**config.mk**
```make
export PLATFORM = ihp-sg13g2
export DESIGN_NAME = keypad_scanner
export DESIGN_NICKNAME = d
export VERILOG_FILES = /design/src/rtl/calc_pkg.sv /design/src/rtl/sync_bits.sv /design/src/rtl/keypad_scanner.sv
export SDC_FILE = /design/constraint.sdc
export NUM_CORES = 1
export LEC_CHECK = 0
export BUFFER_PORTS_ARGS = -buffer_cell sg13g2_buf_4
export CORE_MARGIN = 20
export CORE_UTILIZATION = 35
export CTS_BUF_LIST = sg13g2_buf_8
export DETAILED_ROUTE_END_ITERATION = 6
export GPL_TIMING_DRIVEN = 0
export SYNTH_ARGS = -nofsm -noshare
export SYNTH_HDL_FRONTEND = slang
export SYNTH_SLANG_ARGS = --single-unit
```
**constraint.sdc**
```tcl
create_clock -name clk_i -period 1.9 [get_ports clk_i]
set_input_delay 0.285 -clock clk_i [delete_from_list [all_inputs] [get_ports clk_i]]
set_output_delay 0.285 -clock clk_i [all_outputs]
set_load 0.05 [all_outputs]
```
**src/rtl/calc_pkg.sv**
```systemverilog
// Shared calculator types for the keypad front end.
//   active_button_t : every button the controller understands, plus B_NONE
//   keypad_state_e  : scanner FSM states
//   KEYMAP          : physical key position (row*4 + col) to button
//   is_single_low   : true when exactly one bit of a row/col vector is low
//   low_index       : position of the low bit in a one-hot-low nibble
package calc_pkg;

    typedef enum logic [4:0] {
        B_NONE,
        B_NUM_0, B_NUM_1, B_NUM_2, B_NUM_3, B_NUM_4,
        B_NUM_5, B_NUM_6, B_NUM_7, B_NUM_8, B_NUM_9,
        B_OP_ADD, B_OP_SUB, B_OP_MUL, B_OP_DIV,
        B_OP_EQ,
        B_CLEAR
    } active_button_t;

    typedef enum logic [1:0] {
        KS_SCAN,
        KS_DEBOUNCE,
        KS_HELD
    } keypad_state_e;

    // Keypad legend, row-major:
    //   row0: 1 2 3 +   row1: 4 5 6 -   row2: 7 8 9 *   row3: C 0 = /
    localparam active_button_t KEYMAP [16] = '{
        B_NUM_1, B_NUM_2, B_NUM_3, B_OP_ADD,
        B_NUM_4, B_NUM_5, B_NUM_6, B_OP_SUB,
        B_NUM_7, B_NUM_8, B_NUM_9, B_OP_MUL,
        B_CLEAR, B_NUM_0, B_OP_EQ, B_OP_DIV
    };

    // Two or more low rows in one column is treated as no press (ghost rejection).
    function automatic logic is_single_low(input logic [3:0] v);
        return ($countones(~v) == 1);
    endfunction

    // Only meaningful for one-hot-low inputs; anything else maps to 0.
    function automatic logic [1:0] low_index(input logic [3:0] v);
        logic [1:0] idx;
        case (v)
            4'b1110: idx = 2'd0;
            4'b1101: idx = 2'd1;
            4'b1011: idx = 2'd2;
            4'b0111: idx = 2'd3;
            default: idx = 2'd0;
        endcase
        return idx;
    endfunction

endpackage

```
**src/rtl/sync_bits.sv**
```systemverilog
// Multi-stage synchroniser for asynchronous inputs.
//   clk_i  : destination clock
//   rst_ni : asynchronous active-low reset, loads all stages with ones
//   d_i    : asynchronous input bits
//   q_o    : synchronised bits, STAGES cycles behind d_i
module sync_bits #(
    parameter int WIDTH  = 4,
    parameter int STAGES = 2
) (
    input  logic             clk_i,
    input  logic             rst_ni,
    input  logic [WIDTH-1:0] d_i,
    output logic [WIDTH-1:0] q_o
);

    logic [WIDTH-1:0] stage_q [STAGES];
    logic [WIDTH-1:0] stage_d [STAGES];

    // Each stage takes the previous one; stage 0 takes the raw pins.
    always_comb begin
        stage_d[0] = d_i;
        for (int i = 1; i < STAGES; i++) begin
            stage_d[i] = stage_q[i-1];
        end
    end

    // Reset to all-ones so released (pulled-up) rows are seen while in reset.
    always_ff @(posedge clk_i or negedge rst_ni) begin
        if (!rst_ni) begin
            for (int i = 0; i < STAGES; i++) begin
                stage_q[i] <= '1;
            end
        end else begin
            for (int i = 0; i < STAGES; i++) begin
                stage_q[i] <= stage_d[i];
            end
        end
    end

    assign q_o = stage_q[STAGES-1];

endmodule

```
**src/rtl/keypad_scanner.sv**
```systemverilog
// 4x4 matrix keypad scanner with debounce, feeding the calculator controller.
//   clk_i           : system clock
//   rst_ni          : asynchronous active-low reset (deasserted synchronously inside)
//   row_ni          : keypad rows, pulled up, low = key closed in the driven column
//   col_no          : column drive, one-hot-low, rotates while scanning
//   active_button_o : last accepted key, held until the next accepted press
//   new_input_o     : one-cycle pulse per accepted press
//   key_held_o      : high from acceptance until a debounced release
module keypad_scanner
    import calc_pkg::*;
#(
    parameter int SCAN_CYCLES     = 1000,
    parameter int DEBOUNCE_CYCLES = 20000,
    parameter int SYNC_STAGES     = 2
) (
    input  logic           clk_i,
    input  logic           rst_ni,
    input  logic [3:0]     row_ni,
    output logic [3:0]     col_no,
    output active_button_t active_button_o,
    output logic           new_input_o,
    output logic           key_held_o
);

    localparam int CNT_MAX = (SCAN_CYCLES > DEBOUNCE_CYCLES) ? SCAN_CYCLES : DEBOUNCE_CYCLES;
    localparam int CNT_W   = (CNT_MAX > 1) ? $clog2(CNT_MAX) : 1;
    localparam logic [CNT_W-1:0] SCAN_LAST = CNT_W'(SCAN_CYCLES - 1);
    localparam logic [CNT_W-1:0] DEB_LAST  = CNT_W'(DEBOUNCE_CYCLES - 1);

    logic [1:0]       rst_pipe_q, rst_pipe_d;
    logic             rst_int_n;
    logic [3:0]       row_s;

    keypad_state_e    state_q, state_d;
    logic [CNT_W-1:0] cnt_q, cnt_d;
    logic [3:0]       col_q, col_d;
    logic [3:0]       pat_q, pat_d;
    active_button_t   btn_q, btn_d;
    logic             new_q, new_d;
    logic             held_q, held_d;

    logic [3:0]       col_next;
    logic [3:0]       key_idx;

    // Reset bridge: assertion reaches every flop at once, release is
    // aligned to the clock so no flop leaves reset on a different edge.
    always_comb begin
        rst_pipe_d = {rst_pipe_q[0], 1'b1};
    end

    always_ff @(posedge clk_i or negedge rst_ni) begin
        if (!rst_ni) begin
            rst_pipe_q <= 2'b00;
        end else begin
            rst_pipe_q <= rst_pipe_d;
        end
    end

    assign rst_int_n = rst_pipe_q[1];

    sync_bits #(
        .WIDTH  (4),
        .STAGES (SYNC_STAGES)
    ) u_row_sync (
        .clk_i  (clk_i),
        .rst_ni (rst_int_n),
        .d_i    (row_ni),
        .q_o    (row_s)
    );

    assign col_next = {col_q[2:0], col_q[3]};
    assign key_idx  = {low_index(pat_q), low_index(col_q)};

    // Next-state logic. The column only moves when leaving a column without
    // a candidate key, when a debounce fails, or after a debounced release,
    // so the latched column always matches the key being tracked.
    always_comb begin
        state_d = state_q;
        cnt_d   = cnt_q;
        col_d   = col_q;
        pat_d   = pat_q;
        btn_d   = btn_q;
        new_d   = 1'b0;
        held_d  = held_q;

        case (state_q)
            KS_SCAN: begin
                if (cnt_q == SCAN_LAST) begin
                    cnt_d = '0;
                    if (is_single_low(row_s)) begin
                        pat_d   = row_s;
                        state_d = KS_DEBOUNCE;
                    end else begin
                        col_d = col_next;
                    end
                end else begin
                    cnt_d = cnt_q + CNT_W'(1);
                end
            end

            KS_DEBOUNCE: begin
                if (row_s == pat_q) begin
                    if (cnt_q == DEB_LAST) begin
                        cnt_d   = '0;
                        new_d   = 1'b1;
                        btn_d   = KEYMAP[key_idx];
                        held_d  = 1'b1;
                        state_d = KS_HELD;
                    end else begin
                        cnt_d = cnt_q + CNT_W'(1);
                    end
                end else begin
                    cnt_d   = '0;
                    col_d   = col_next;
                    state_d = KS_SCAN;
                end
            end

            KS_HELD: begin
                // Any low row, including a second key, restarts the release count.
                if (row_s == 4'hF) begin
                    if (cnt_q == DEB_LAST) begin
                        cnt_d   = '0;
                        held_d  = 1'b0;
                        col_d   = col_next;
                        state_d = KS_SCAN;
                    end else begin
                        cnt_d = cnt_q + CNT_W'(1);
                    end
                end else begin
                    cnt_d = '0;
                end
            end

            default: begin
                cnt_d   = '0;
                state_d = KS_SCAN;
            end
        endcase
    end

    // All scanner state and registered outputs.
    always_ff @(posedge clk_i or negedge rst_int_n) begin
        if (!rst_int_n) begin
            state_q <= KS_SCAN;
            cnt_q   <= '0;
            col_q   <= 4'b1110;
            pat_q   <= 4'hF;
            btn_q   <= B_NONE;
            new_q   <= 1'b0;
            held_q  <= 1'b0;
        end else begin
            state_q <= state_d;
            cnt_q   <= cnt_d;
            col_q   <= col_d;
            pat_q   <= pat_d;
            btn_q   <= btn_d;
            new_q   <= new_d;
            held_q  <= held_d;
        end
    end

    assign col_no          = col_q;
    assign active_button_o = btn_q;
    assign new_input_o     = new_q;
    assign key_held_o      = held_q;

endmodule

```
**ihp-sg13g2_excerpts/config.mk**
```make
# From ihp-sg13g2/config.mk (excerpt)
# The design's config.mk overrides what is set with ?=.
export DONT_USE_CELLS += \
sg13g2_lgcp_1 \
sg13g2_sighold \
sg13g2_slgcp_1 \
sg13g2_dfrbp_2
export IO_PLACER_V ?= Metal2
export IO_PLACER_H ?= Metal3
export MIN_ROUTING_LAYER    ?= Metal2
export MAX_ROUTING_LAYER    ?= Metal5
```
**ihp-sg13g2_excerpts/tech.lef**
```lef
# From ihp-sg13g2/lef/sg13g2_tech.lef (excerpt)
LAYER Metal1
  TYPE ROUTING ;
  DIRECTION HORIZONTAL ;
  PITCH 0.42 ;
  WIDTH 0.16 ;
END Metal1
LAYER Metal2
  TYPE ROUTING ;
  DIRECTION VERTICAL ;
  PITCH 0.48 ;
  WIDTH 0.20 ;
END Metal2
LAYER Metal3
  TYPE ROUTING ;
  DIRECTION HORIZONTAL ;
  PITCH 0.42 ;
  WIDTH 0.20 ;
END Metal3
LAYER Metal4
  TYPE ROUTING ;
  DIRECTION VERTICAL ;
  PITCH 0.48 ;
  WIDTH 0.20 ;
END Metal4
LAYER Metal5
  TYPE ROUTING ;
  DIRECTION HORIZONTAL ;
  PITCH 0.42 ;
  WIDTH 0.20 ;
END Metal5
# From ihp-sg13g2/lef/sg13g2_stdcell.lef (excerpt)
SITE CoreSite
  CLASS CORE ;
  SIZE 0.48 BY 3.78 ;
END CoreSite
```
**ihp-sg13g2_excerpts/setRC.tcl**
```tcl
# From ihp-sg13g2/setRC.tcl (excerpt)
# Resistance in kohm and capacitance in pF, per um of wire. Final timing uses extracted values instead.
set_layer_rc -layer Metal2 -resistance 2.53519E-03 -capacitance 1.69121E-04
set_layer_rc -layer Metal3 -resistance 1.54329E-03 -capacitance 1.82832E-04
set_layer_rc -layer Metal4 -resistance 6.31424E-04 -capacitance 1.66454E-04
set_layer_rc -layer Metal5 -resistance 6.84051E-04 -capacitance 8.57431E-05
set_wire_rc -signal -resistance 2.07259E-03 -capacitance 1.73072E-04
set_wire_rc -clock -resistance 2.48603E-03 -capacitance 1.44812E-04
```
**ihp-sg13g2_excerpts/cells.lib**
```liberty
/* An excerpt, not the whole library; the values are those that the flow read. Cells: for some kinds
   of gate, the type with the most instances after synthesis (run 1). It also covers part of the
   worst setup path after synthesis (run 1). Some of that path's arcs have their delay table, with
   only the index points near the path's slews and loads. The other tables are samples, cut to their
   first index points. Everything else is left out. */
/* ihp-sg13g2/lib/sg13g2_stdcell_typ_1p20V_25C.lib */
library (sg13g2_stdcell_typ_1p20V_25C) {
  delay_model : table_lookup;
  capacitive_load_unit (1,pf);
  leakage_power_unit : "1pW";
  time_unit : "1ns";
  voltage_unit : "1V";
  nom_temperature : 25;
  nom_voltage : 1.2;
  operating_conditions (sg13g2_stdcell_typ_1p20V_25C) {
    process : 1;
    temperature : 25;
    voltage : 1.2;
  }
  lu_table_template (TIMING_DELAY_7x7ds1) {
    variable_1 : input_net_transition;
    variable_2 : total_output_net_capacitance;
  }
  power_lut_template (passive_POWER_7x1ds1) {
    variable_1 : input_transition_time;
  }
  cell (sg13g2_a21oi_2) {
    area : 14.5152;
    pin (Y) {
      direction : "output";
      function : "!((A1*A2)+B1)";
      max_capacitance : 0.6;
      timing () {
        related_pin : "A2";
        timing_sense : negative_unate;
        timing_type : combinational;
        cell_fall (TIMING_DELAY_7x7ds1) {
          index_1 ("0.174, 0.3294");
          index_2 ("0.001, 0.0468, 0.078");
          values ( \
            "0.0866366, 0.20758, 0.274904", \
            "0.11129, 0.26087, 0.336004" \
          );
        }
      }
    }
    pin (A1) {
      direction : "input";
      capacitance : 0.00581304;
    }
    pin (A2) {
      direction : "input";
      capacitance : 0.00608028;
    }
    pin (B1) {
      direction : "input";
      capacitance : 0.00564011;
    }
  }
  cell (sg13g2_and3_2) {
    area : 12.7008;
    pin (X) {
      direction : "output";
      function : "(A*B*C)";
      max_capacitance : 0.6;
      timing () {
        related_pin : "C";
        timing_sense : positive_unate;
        timing_type : combinational;
        cell_rise (TIMING_DELAY_7x7ds1) {
          index_1 ("0.0186, 0.0966");
          index_2 ("0.001, 0.0468");
          values ( \
            "0.125011, 0.213921", \
            "0.155033, 0.24422" \
          );
        }
      }
    }
    pin (A) {
      direction : "input";
      capacitance : 0.00255446;
    }
    pin (B) {
      direction : "input";
      capacitance : 0.00252396;
    }
    pin (C) {
      direction : "input";
      capacitance : 0.00252784;
    }
  }
  cell (sg13g2_buf_4) {
    area : 14.5152;
    pin (X) {
      direction : "output";
      function : "A";
      max_capacitance : 1.2;
      timing () {
        related_pin : "A";
        timing_sense : positive_unate;
        timing_type : combinational;
        cell_fall (TIMING_DELAY_7x7ds1) {
          index_1 ("0.0186, 0.0966");
          index_2 ("0.001, 0.0936");
          values ( \
            "0.0624446, 0.126646", \
            "0.0998451, 0.165055" \
          );
        }
      }
    }
    pin (A) {
      direction : "input";
      capacitance : 0.00370215;
    }
  }
  cell (sg13g2_dfrbpq_1) {
    area : 48.9888;
    cell_leakage_power : 510.516;
    pin (Q) {
      direction : "output";
      function : "IQ";
      max_capacitance : 0.3;
    }
    pin (CLK) {
      direction : "input";
      capacitance : 0.00276968;
      internal_power () {
        rise_power (passive_POWER_7x1ds1) {
          index_1 ("0.0186, 0.0966, 0.174");
          values ( \
            "0.0110468, 0.0106605, 0.0106869" \
          );
        }
      }
    }
    pin (D) {
      direction : "input";
      capacitance : 0.00141962;
    }
    pin (RESET_B) {
      direction : "input";
      capacitance : 0.00508666;
    }
    ff (IQ,IQN) {
      clear : "RESET_B'";
      clocked_on : "CLK";
      next_state : "D";
    }
  }
  cell (sg13g2_inv_1) {
    area : 5.4432;
    cell_leakage_power : 63.0032;
    pin (Y) {
      direction : "output";
      function : "!(A)";
      max_capacitance : 0.3;
    }
    pin (A) {
      direction : "input";
      capacitance : 0.00286745;
    }
  }
  cell (sg13g2_mux2_1) {
    area : 18.144;
    cell_leakage_power : 246.339;
    pin (X) {
      direction : "output";
      function : "(!S*A0)+(S*A1)";
      max_capacitance : 0.3;
    }
    pin (A0) {
      direction : "input";
      capacitance : 0.00278055;
    }
    pin (A1) {
      direction : "input";
      capacitance : 0.00288461;
    }
    pin (S) {
      direction : "input";
      capacitance : 0.00505031;
    }
  }
  cell (sg13g2_nand3_1) {
    area : 9.072;
    pin (Y) {
      direction : "output";
      function : "!(A*B*C)";
      max_capacitance : 0.3;
      timing () {
        related_pin : "C";
        timing_sense : negative_unate;
        timing_type : combinational;
        cell_fall (TIMING_DELAY_7x7ds1) {
          index_1 ("0.0186, 0.0966, 0.174");
          index_2 ("0.001, 0.0234");
          values ( \
            "0.0571511, 0.192513", \
            "0.0828929, 0.223763", \
            "0.099889, 0.250183" \
          );
        }
      }
    }
    pin (A) {
      direction : "input";
      capacitance : 0.00287977;
    }
    pin (B) {
      direction : "input";
      capacitance : 0.00300949;
    }
    pin (C) {
      direction : "input";
      capacitance : 0.00297917;
    }
  }
  cell (sg13g2_nor2_1) {
    area : 7.2576;
    cell_leakage_power : 82.9235;
    pin (Y) {
      direction : "output";
      function : "!(A+B)";
      max_capacitance : 0.3;
    }
    pin (A) {
      direction : "input";
      capacitance : 0.00304068;
    }
    pin (B) {
      direction : "input";
      capacitance : 0.00291906;
    }
  }
  cell (sg13g2_nor4_2) {
    area : 21.7728;
    pin (Y) {
      direction : "output";
      function : "!(A+B+C+D)";
      max_capacitance : 0.6;
      timing () {
        related_pin : "D";
        timing_sense : negative_unate;
        timing_type : combinational;
        cell_rise (TIMING_DELAY_7x7ds1) {
          index_1 ("0.0966, 0.174");
          index_2 ("0.001, 0.0468");
          values ( \
            "0.0865372, 0.365531", \
            "0.10441, 0.392836" \
          );
        }
      }
    }
    pin (A) {
      direction : "input";
      capacitance : 0.00575888;
    }
    pin (B) {
      direction : "input";
      capacitance : 0.00571716;
    }
    pin (C) {
      direction : "input";
      capacitance : 0.00567206;
    }
    pin (D) {
      direction : "input";
      capacitance : 0.00553397;
    }
  }
  cell (sg13g2_or4_1) {
    area : 14.5152;
    pin (X) {
      direction : "output";
      function : "(A+B+C+D)";
      max_capacitance : 0.3;
      timing () {
        related_pin : "B";
        timing_sense : positive_unate;
        timing_type : combinational;
        cell_fall (TIMING_DELAY_7x7ds1) {
          index_1 ("0.0186, 0.0966");
          index_2 ("0.001, 0.0234, 0.039");
          values ( \
            "0.181325, 0.268258, 0.309495", \
            "0.207851, 0.294941, 0.336359" \
          );
        }
      }
    }
    pin (A) {
      direction : "input";
      capacitance : 0.00258785;
    }
    pin (B) {
      direction : "input";
      capacitance : 0.00249715;
    }
    pin (C) {
      direction : "input";
      capacitance : 0.00246439;
    }
    pin (D) {
      direction : "input";
      capacitance : 0.00238229;
    }
  }
}
```
======== Use of the excerpt's cells after synthesis (run 1) ========
cells by type
  cell type         count  area of all instances (sq um)
  dfrbpq_1          42     2057.5
  nor2_1            28     203.2
  inv_1             17     92.5
  mux2_1            15     272.2
  nand3_1           8      72.6
  or4_1             2      29.0
  nor4_2            1      21.8
  a21oi_2           1      14.5
  buf_4             1      14.5
  and3_2            1      12.7
  other types (19)  92     970.7
  all cells         208    3761.2

======== Worst setup path after synthesis (run 1), arc by arc ========
No wires, ideal clock.
start of the path
  kind .................................... reg2reg
  launch clock arrival .................... 0.0000 ns
arcs
  cell type  arc     edges       input transition (ns)  fanout  load (pF)  cell delay (ns)  output arrival (ns)
  dfrbpq_1   CLK->Q  rise->rise  0.0000                 5       0.0169     0.1936           0.1936
  and3_2     C->X    rise->rise  0.0782                 4       0.0144     0.1741           0.3677
  nand3_1    C->Y    rise->fall  0.0561                 3       0.0127     0.1415           0.5092
  nor4_2     D->Y    fall->rise  0.1340                 3       0.0122     0.1646           0.6738
  a21oi_2    A2->Y   rise->fall  0.1741                 3       0.0077     0.1044           0.7782
  or4_1      B->X    fall->fall  0.0722                 1       0.0036     0.2094           0.9876
  buf_4      A->X    fall->fall  0.0439                 4       0.0200     0.0878           1.0755
  mux2_1     S->X    fall->rise  0.0310                 1       0.0014     0.1221           1.1976
end of the path
  arrival time ............................ 1.1976 ns
  data required time ...................... 1.7782 ns
  path slack .............................. 0.5806 ns

==> reports/metrics.yaml, run 1 <==
sta:
  period_share_pct: 79.0
  drv_fanout: 0
  setup_slack_ns: 0.398
  worst_pin_slew_ns: 0.457
  fmax_mhz: 666
  finalHoldViolCount: 0
  tns_ns: 0
  rsz0062_at_grt: "no"
  finalCriticalPeriod_ns: 1.50
  setup_viol: 0
  fin_skew_ns: 0.00195
  slew_viol_final: 0
  slew_headroom_pct: 81.8
yosys:
  ys_types: 29
  seq_area_frac_synth_pct: 54.7
  synth_fp_nets: 214
  netlist_instances: 208
  synth_top_area_share_pct: 54.7
  syn_area_per_cell_um2: 18.1
  synth_warnings: 1
  synth_area_leaders: "dfrbpq_1 (55%), mux2_1 (7.2%), nor2_1 (5.4%)"
  synth_seq_cells: 42
  synth_area_mm2: 0.00376
  yosysTopAreaCell: "dfrbpq_1"
routing:
  post_drt_wl_per_cell_um: 22.4
  via_per_inst: 6.12
  wl_metal4_um: 21
  wl_metal2_um: 2750
  vias: 1505
  ant_nets: 0
  drc: 0
  drt_pass1_iterations: 4
  metal3_length_um: 2730
  drt_wl_total_um: 5500
  drtIter0Drc: 91
run_status:
  status: "completed"
placed_design:
  port_buffers: 16
  gp_congestion: 0.478
  post-place-ws_ns: 0.433
  post-dp-hpwl_um: 4040
worst_setup_path:
  cp.arrival_ns: 1.56
  worstSetupPathType: "flip-flop to flip-flop"
  cp_max_fo: 5
  critPathCaptureType: "flip-flop"
  cp-start-kind: "flip-flop"
  required_ns: 1.95
clocking:
  insertion_delay_ns: 0.17
  htreeDepth: 3
  clockRootBuffer: "buf_8"
  cts_hold_repair.buffers: 0
  cts_buffers: 9
  cts.sinks: 42
  cts_buffer_depth: 2
  postCtsSetupBuffers: 0
  cts_tree: "done"
  clkTransAtPathRegs_ns: 0.03
  ctsResizeCount: 0
finish:
  n_fill_cell: 613
  syn_to_final_growth_pct: 14.0
  diodes: 0
  layout-drive-gt1-share_pct: 11.8
  nNetsFinal: 248
floorplan:
  tap_cells: 0
  ioPinCount: 17
  die_area_mm2: 0.0206
  design.core.area_mm2: 0.0101
  die_h_um: 144
  placement_rows: 26
  die_x_um: 144
  start_util_pct: 37.1
grt:
  antenna_found_initial: 0
  grt_pass1_vias: 1542
  track_usage_pct: 4.04
  grt_max_degree: 9
  overflow: 0
  grt_pass1_wl_um: 9100
power:
  ir_worst_vdd_uv: 4080
  p_leak_nw: 388
  power_density_mw_per_mm2: 422
hold_path:
  hold_path_class: "flip-flop to flip-flop"
flow_run:
  maxCapViolCount: 0
-- per-layer routing --
layer	part of all wire (%)	up-vias	global-route usage [%]
Metal5	0	-	0
Metal2	50	690	9.29
Metal1	-	807	-
Metal4	0.38	0	0
Metal3	50	8	7.09
-- final cells by class --
class	instances	area [µm²]	share of cell area, %
Timing Repair Buffer	23	283	6.60
Tie cell	1	7.26	0.169
Buffer	2	21.8	0.508
Inverter	17	92.5	2.16
Multi-Input combinational cell	146	1580	36.9
Clock inverter	6	32.7	0.761
Clock buffer	9	212	4.95
Sequential cell	42	2060	48.0
-- synthesized netlist by cell type --
| cell | instances |
|---|---|
| dfrbpq_1 | 42 |
| nor2_1 | 28 |
| inv_1 | 17 |
| mux2_1 | 15 |
| nand2_1 | 14 |
| xor2_1 | 13 |
| o21ai_1 | 12 |
| xnor2_1 | 10 |
| nand3_1 | 8 |
| nand4_1 | 8 |
| nor3_1 | 7 |
| a21oi_1 | 5 |
| and2_1 | 5 |
| or2_1 | 4 |
| nor4_1 | 3 |
| nand2b_1 | 2 |
| nor2b_1 | 2 |
| or4_1 | 2 |
| a21o_1 | 1 |
| a21oi_2 | 1 |
| a221oi_1 | 1 |
| a22oi_1 | 1 |
| and3_2 | 1 |
| and4_1 | 1 |
| buf_1 | 1 |
| buf_4 | 1 |
| nand3b_1 | 1 |
| nor4_2 | 1 |
| tiehi | 1 |
-- flip-flops by register name, summed over array words and instances (netlist names) --
| name | cells |
|---|---|
| col_no | 4 |
| active_button_o | 5 |
| key_held_o | 1 |
| pat_q | 4 |
| u_row_sync.q_o | 4 |
| state_q | 2 |
| rst_pipe_q | 2 |
| u_row_sync.stage_d | 4 |
| new_input_o | 1 |
| cnt_q | 15 |
-- cell families after synthesis --
| logic type | after synthesis | share of synthesized area, % |
|---|---|---|
| xor gates and xnor gates | 23 | 8.88 |
| DFF | 42 | 54.7 |
| AOI/OAI and AO/OA | 21 | 5.50 |
| other | 1 | 0.193 |
| and+or+nand+nor | 87 | 20.5 |
| buffers and inverters | 19 | 3.04 |
| muxes | 15 | 7.24 |
-- critical path, stage by stage (launching register included) --
cell	delay, ns
dfrbpq_1	0.23
and3_2	0.19
nand3_1	0.16
nor4_2	0.21
a21oi_2	0.13
or4_1	0.24
buf_4	0.10
mux2_1	0.13
-- power breakdown --
group          internal (mW)  switching, mW
combinational         0.0114         0.0167
sequential              1.19        0.00480
clock                  0.357          0.227
-- through the flow --
step	hold slack, ns	instances	cell area [µm²]	power, mW	util (%)
after floorplan	0.184	208	3760	1.22	-
after global placement	0.184	224	3990	1.23	39.4
after detailed placement	0.184	231	4040	1.24	39.9
after CTS	0.191	246	4290	1.83	42.3
after global routing	0.192	246	4290	1.87	42.3
final	0.190	246	4290	1.81	42.3
-- cells in the final DEF (no fill, tap or decap), types with 5 or more instances in the layout --
cell and instances:
nor3_1 7, nand3_1 8, o21ai_1 12, dfrbpq_1 42
nand4_1 8, nor2_1 28, and2_1 5, inv_1 23
nand2_1 14, a21oi_1 5, buf_8 9, mux2_1 15
xnor2_1 10, buf_4 17, xor2_1 13, buf_1 8
-- final timing paths --
kind	start	end	slack, ns	cells after the start
setup / recovery	cnt_q[0]	col_no[0]	0.40	7
hold / removal	u_row_sync.stage_d[2]	u_row_sync.q_o[2]	0.19	0
setup reg to reg	cnt_q[0]	col_no[0]	0.40	7
hold reg to reg	u_row_sync.stage_d[2]	u_row_sync.q_o[2]	0.19	0
max in group asynchronous	rst_pipe_q[1]	col_no[2]	1.11	2
min in group asynchronous	rst_ni	rst_pipe_q[1]	0.29	1
(Power assumes the default switching activity.)
==> run 2, diff against run 1 <==
clock period = 1.5 ns   (was 1.9 ns; I/O delays follow)
==> reports/metrics.yaml, run 2 (same netlist as run 1, synthesis figures left out) <==
finish:
  layout-drive-gt1-share_pct: 12.4  # +0.66 points
  ff_latch_area_mm2: 0.00206  # unchanged
  largest_reg_flops: 15  # unchanged
  nNetsFinal: 251  # +1.2%
  final_cell_mix: "dfrbpq_1 (42), nor2_1 (27), inv_1 (23)"
  layout_commonest_cell: "dfrbpq_1"
  syn_to_final_growth_pct: 14.9
  utilization_pct: 42.6  # +0.32 points
  max_flop_register: "cnt_q"
  design_area_mm2: 0.00432  # +0.76%
  diodes: 0  # unchanged
  n_fill_cell: 614  # +0.16%
  multiInputGateArea_mm2: 0.00159  # +0.69%
clocking:
  clockRootBuffer: "buf_8"
  cts_hold_repair.buffers: 0  # unchanged
  cts.sinks: 42  # unchanged
  clkTransAtPathRegs_ns: 0.03  # about the same
  cts_tree: "done"
  cts_buffers: 9  # unchanged
  insertion_delay_ns: 0.17  # about the same
  cts_buffer_depth: 2  # unchanged
  htreeDepth: 3  # unchanged
floorplan:
  tap_cells: 0  # unchanged
  ioPinCount: 17  # unchanged
  die_area_mm2: 0.0206  # unchanged
  start_util_pct: 37.1  # unchanged
  die_x_um: 144  # unchanged
  design.core.area_mm2: 0.0101  # unchanged
  die_h_um: 144  # unchanged
  placement_rows: 26  # unchanged
routing:
  drc: 0  # unchanged
  ant_nets: 0  # unchanged
  drtIter0Drc: 95  # +4.4%
  post_drt_wl_per_cell_um: 22.3  # about the same
  vias: 1510  # +0.33%
  via_per_inst: 6.06  # -0.88%
  drt_wl_total_um: 5560  # +1.2%
  drt_pass1_iterations: 4  # unchanged
run_status:
  status: "completed"
grt:
  grt_pass1_vias: 1550  # +0.52%
  antenna_found_initial: 0  # unchanged
  grt_pass1_wl_um: 9130  # +0.32%
  track_usage_pct: 4.05  # +0.010 points
  grt_max_degree: 9  # unchanged
  overflow: 0  # unchanged
worst_setup_path:
  cp_max_fo: 4  # -1
  rrSetupSlack_ns: 0.08  # -0.31 ns
  startpoint: "cnt_q[12]"
  reg2reg_from: "cnt_q[12]"
  reg2reg_depth: 7  # unchanged
  critPathCaptureType: "flip-flop"
  cp.arrival_ns: 1.47  # -0.09 ns
  worstSetupPathType: "flip-flop to flip-flop"
  required_ns: 1.55  # -0.40 ns
  reg2reg_to: "col_no[0]"
  cp-start-kind: "flip-flop"
  crit_end: "col_no[0]"
sta:
  finalCriticalPeriod_ns: 1.42  # -0.0861 ns
  worst_pin_slew_ns: 0.460  # +0.00386 ns
  tns_ns: 0  # unchanged
  setup_viol: 0  # unchanged
  slew_headroom_pct: 81.6  # -0.15 points
  fin_skew_ns: 0.00237  # +0.000418 ns
  slew_viol_final: 0  # unchanged
  drv_fanout: 0  # unchanged
  fmax_mhz: 706  # +6.1%
  finalHoldViolCount: 0  # unchanged
  hold_ws_ns: 0.170  # -0.0208 ns
  period_share_pct: 94.4  # +15 points
placed_design:
  port_buffers: 16  # unchanged
  place_area_mm2: 0.00404  # unchanged
  post-dp-hpwl_um: 4040  # unchanged
  gp_congestion: 0.478  # unchanged
power:
  power_density_mw_per_mm2: 531  # +26%
  p_leak_nw: 386  # -0.59%
  p_total_mw: 2.30  # +27%
  ir_worst_vdd_uv: 5190  # +27%
hold_path:
  hold_depth: 2  # +2
  hold_path_class: "input pin to flip-flop"
flow_run:
  maxCapViolCount: 0  # unchanged
## run 2: worst min-delay path by stage
stage | startpoint | end | slack (ns)
after floorplan | rst_pipe_q[0] | rst_pipe_q[1] | 0.18
after global placement | u_row_sync.stage_d[0] | u_row_sync.q_o[0] | 0.18
after detailed placement | u_row_sync.stage_d[2] | u_row_sync.q_o[2] | 0.18
after CTS | row_ni[2] | u_row_sync.stage_d[2] | 0.16
after global routing | row_ni[2] | u_row_sync.stage_d[2] | 0.15
final | row_ni[0] | u_row_sync.stage_d[0] | 0.17
## run 2: repair_timing
| item | 4_1_cts | 5_1_grt |
|---|---|---|
| endpoints found under the hold margin | 0 | 0 |
| pin swaps | 2 | 2 |
| setup buffers | 2 | 1 |
| resized for setup | 0 | 2 |
| setup endpoints to repair | 4 | 6 |
## run 2: critical path, cell delays in order (launching register included)
cell and delay, ns:
dfrbpq_1 0.20, nor2_1 0.12, nand3b_1 0.17, nor4_2 0.22, a21oi_2 0.12, or4_1 0.24
buf_4 0.10, mux2_1 0.13
## run 2: area by class of cell
type                            instances  area share (%)
Tie cell                                1           0.168
Clock inverter                          6           0.756
Buffer                                  2           0.504
Sequential cell                        42            47.6
Timing Repair Buffer                   26            7.05
Inverter                               17            2.14
Clock buffer                            9            4.91
Multi-Input combinational cell        146            36.9
## run 2: layer usage
layer	routed length (µm)	share of wire (%)	track usage, %
Metal5	0	0	0
Metal4	26	0.47	0
Metal3	2730	49	7.09
Metal2	2810	51	9.34
## run 2: power breakdown
part / internal [mW] / switching (mW)
registers: 1.51 / 0.00602
clock network: 0.452 / 0.291
logic: 0.0144 / 0.0213
total: 1.98 / 0.318
## run 2: per-stage QoR
| stage | instances | setup slack (ns) |
|---|---|---|
| 2_1_floorplan | 208 | 0.181 |
| 3_3_place_gp | 224 | 0.0444 |
| 3_5_place_dp | 231 | 0.0325 |
| 4_1_cts | 248 | 0.0333 |
| 5_1_grt | 249 | -0.0173 |
| 6_report | 249 | 0.0842 |
==> run 3, diff against run 2 <==
CAP_MARGIN = 20   (was not set)
CTS_BUF_LIST = not set   (was sg13g2_buf_8)
CTS_CLUSTER_SIZE = 5   (was not set)
==> reports/metrics.yaml, run 3 (same netlist as run 1, synthesis figures left out) <==
worst_setup_path:
  cp_max_fo: 5  # +1
  path_buf_inv: 1  # unchanged
  required_ns: 1.62  # +0.07 ns
  cp-start-kind: "flip-flop"
  reg2reg_from: "cnt_q[0]"
  worstSetupPathType: "flip-flop to flip-flop"
  startpoint: "cnt_q[0]"
  cp.arrival_ns: 1.53  # +0.06 ns
  cp_slowest_cell: "or4_1"
  path_delay_family: "simple AND/OR/NAND/NOR gates"
  critPathCaptureType: "flip-flop"
  crit_chain: "and3_2 > nand3_1 > nor4_2 > a21oi_2 > or4_1 > buf_4 > mux2_1"
  slowest_delay_ns: 0.24  # about the same
floorplan:
  placement_rows: 26  # unchanged
  ioPinCount: 17  # unchanged
  die_h_um: 144  # unchanged
  tap_cells: 0  # unchanged
  start_util_pct: 37.1  # unchanged
  design.core.area_mm2: 0.0101  # unchanged
  die_area_mm2: 0.0206  # unchanged
  die_x_um: 144  # unchanged
sta:
  tns_ns: 0  # unchanged
  fin_skew_ns: 0.00468  # +0.00231 ns
  worst_pin_slew_ns: 0.454  # -0.00664 ns
  slew_viol_final: 0  # unchanged
  period_share_pct: 94.1  # -0.24 points
  drv_fanout: 0  # unchanged
  fmax_mhz: 708  # +0.25%
  setup_viol: 0  # unchanged
  finalHoldViolCount: 0  # unchanged
  slew_headroom_pct: 81.9  # +0.26 points
  setup_slack_ns: 0.0878  # +0.00359 ns
  finalCriticalPeriod_ns: 1.41  # -0.00359 ns
clocking:
  cts_tree: "done"
  cts_buffers: 9  # unchanged
  clkTransAtPathRegs_ns: 0.04  # about the same
  cts.sinks: 42  # unchanged
  cts_buffer_depth: 2  # unchanged
  clockRootBuffer: "buf_4"
  insertion_delay_ns: 0.23  # +0.06 ns
  htreeDepth: 3  # unchanged
placed_design:
  post-place-ws_ns: 0.0325  # unchanged
  gp_congestion: 0.478  # unchanged
  port_buffers: 16  # unchanged
  dp_cells: 231  # unchanged
  post-dp-hpwl_um: 4040  # unchanged
finish:
  utilization_pct: 41.8  # -0.77 points
  final_cell_mix: "dfrbpq_1 (42), nor2_1 (26), buf_4 (26)"
  diodes: 0  # unchanged
  nNetsFinal: 251  # unchanged
  largest_reg_flops: 15  # unchanged
  layout_commonest_cell: "dfrbpq_1"
  layout-drive-gt1-share_pct: 12.9  # +0.40 points
  syn_to_final_growth_pct: 12.8
  max_flop_register: "cnt_q"
  finalNonFillerCells: 249  # unchanged
routing:
  drt_wl_total_um: 5620  # +0.93%
  via_per_inst: 6.13  # +1.1%
  drc: 0  # unchanged
  ant_nets: 0  # unchanged
  drt_pass1_iterations: 4  # unchanged
  post_drt_wl_per_cell_um: 22.6  # +0.93%
  drtIter0Drc: 83  # -13%
  vias: 1526  # +1.1%
power:
  p_seq_share_pct: 74.3  # +8.2 points
  power.share.switching_pct: 13.9  # +0.023 points
  power_frac_comb_pct: 1.8  # +0.2 points
  clock_power_share_pct: 23.9  # -8.5 points
  p_leak_nw: 388  # +0.53%
  p_total_mw: 2.04  # -11%
  p_sw_uw: 282  # -11%
  power_density_mw_per_mm2: 480  # -9.8%
  ir_worst_vdd_uv: 4620  # -11%
  internal_power_mw: 1.75  # -11%
run_status:
  status: "completed"
grt:
  overflow: 0  # unchanged
  track_usage_pct: 4.04  # -0.015 points
  grt_pass1_wl_um: 9120  # about the same
  grt_pass1_vias: 1551  # +0.065%
  antenna_found_initial: 0  # unchanged
  grt_max_degree: 9  # unchanged
flow_run:
  maxCapViolCount: 0  # unchanged
hold_path:
  hold_path_class: "input pin to flip-flop"
  min_from: "row_ni[0]"
[run 3: cell type report]
cell class              instances  area [µm²]
repair buffers                 26         305
fillers                       617        5900
plain buffers                   2        21.8
flip-flops and latches         42        2060
tie cells                       1        7.26
clock inverters                 6        32.7
multi-input cells             146        1600
clock buffers                   9         131
inverters                      17        92.5
[run 3: what timing repair did]
item / 4_1_cts / 5_1_grt
pin swaps: 2 / 2
setup buffers: 2 / 1
hold buffers: 0 / 0
endpoints found under the setup margin: 4 / 7
endpoints found under the hold margin: 0 / 0
resized for setup: 0 / 3
[run 3: layer usage]
| metal | vias up | routed length [µm] | GRT usage, % |
|---|---|---|---|
| Metal1 | 813 | - | - |
| Metal2 | 693 | 2810 | 9.32 |
| Metal3 | 20 | 2760 | 7.06 |
| Metal4 | 0 | 48 | 0 |
| Metal5 | - | 0 | 0 |
[run 3: worst paths after layout]
| check | to | slack, ns | cells past startpoint |
|---|---|---|---|
| worst min register to register | u_row_sync.q_o[2] | 0.19 | 0 |
| worst max register to register | col_no[0] | 0.09 | 7 |
| min in group asynchronous | rst_pipe_q[1] | 0.17 | 1 |
| worst max-delay path | col_no[0] | 0.09 | 7 |
| max in group asynchronous | col_no[2] | 0.70 | 2 |
| worst min-delay path | u_row_sync.stage_d[0] | 0.11 | 2 |
[run 3: through the flow]
stage               cell area (µm²)  hold slack [ns]
floorplan                      3760            0.184
global placement               3990            0.184
detailed placement             4040            0.184
CTS                            4220           0.0953
global route                   4240           0.0846
finish                         4240            0.108
[run 3: power by group through the flow]
stage | Clock, mW | Sequential, mW | Combinational [mW]
2_1_floorplan | 0 | 1.54 | 0.00975
3_3_place_gp | 0 | 1.55 | 0.0181
3_5_place_dp | 0 | 1.53 | 0.0360
4_1_cts | 0.500 | 1.51 | 0.0364
5_1_grt | 0.540 | 1.51 | 0.0402
6_report | 0.487 | 1.51 | 0.0357
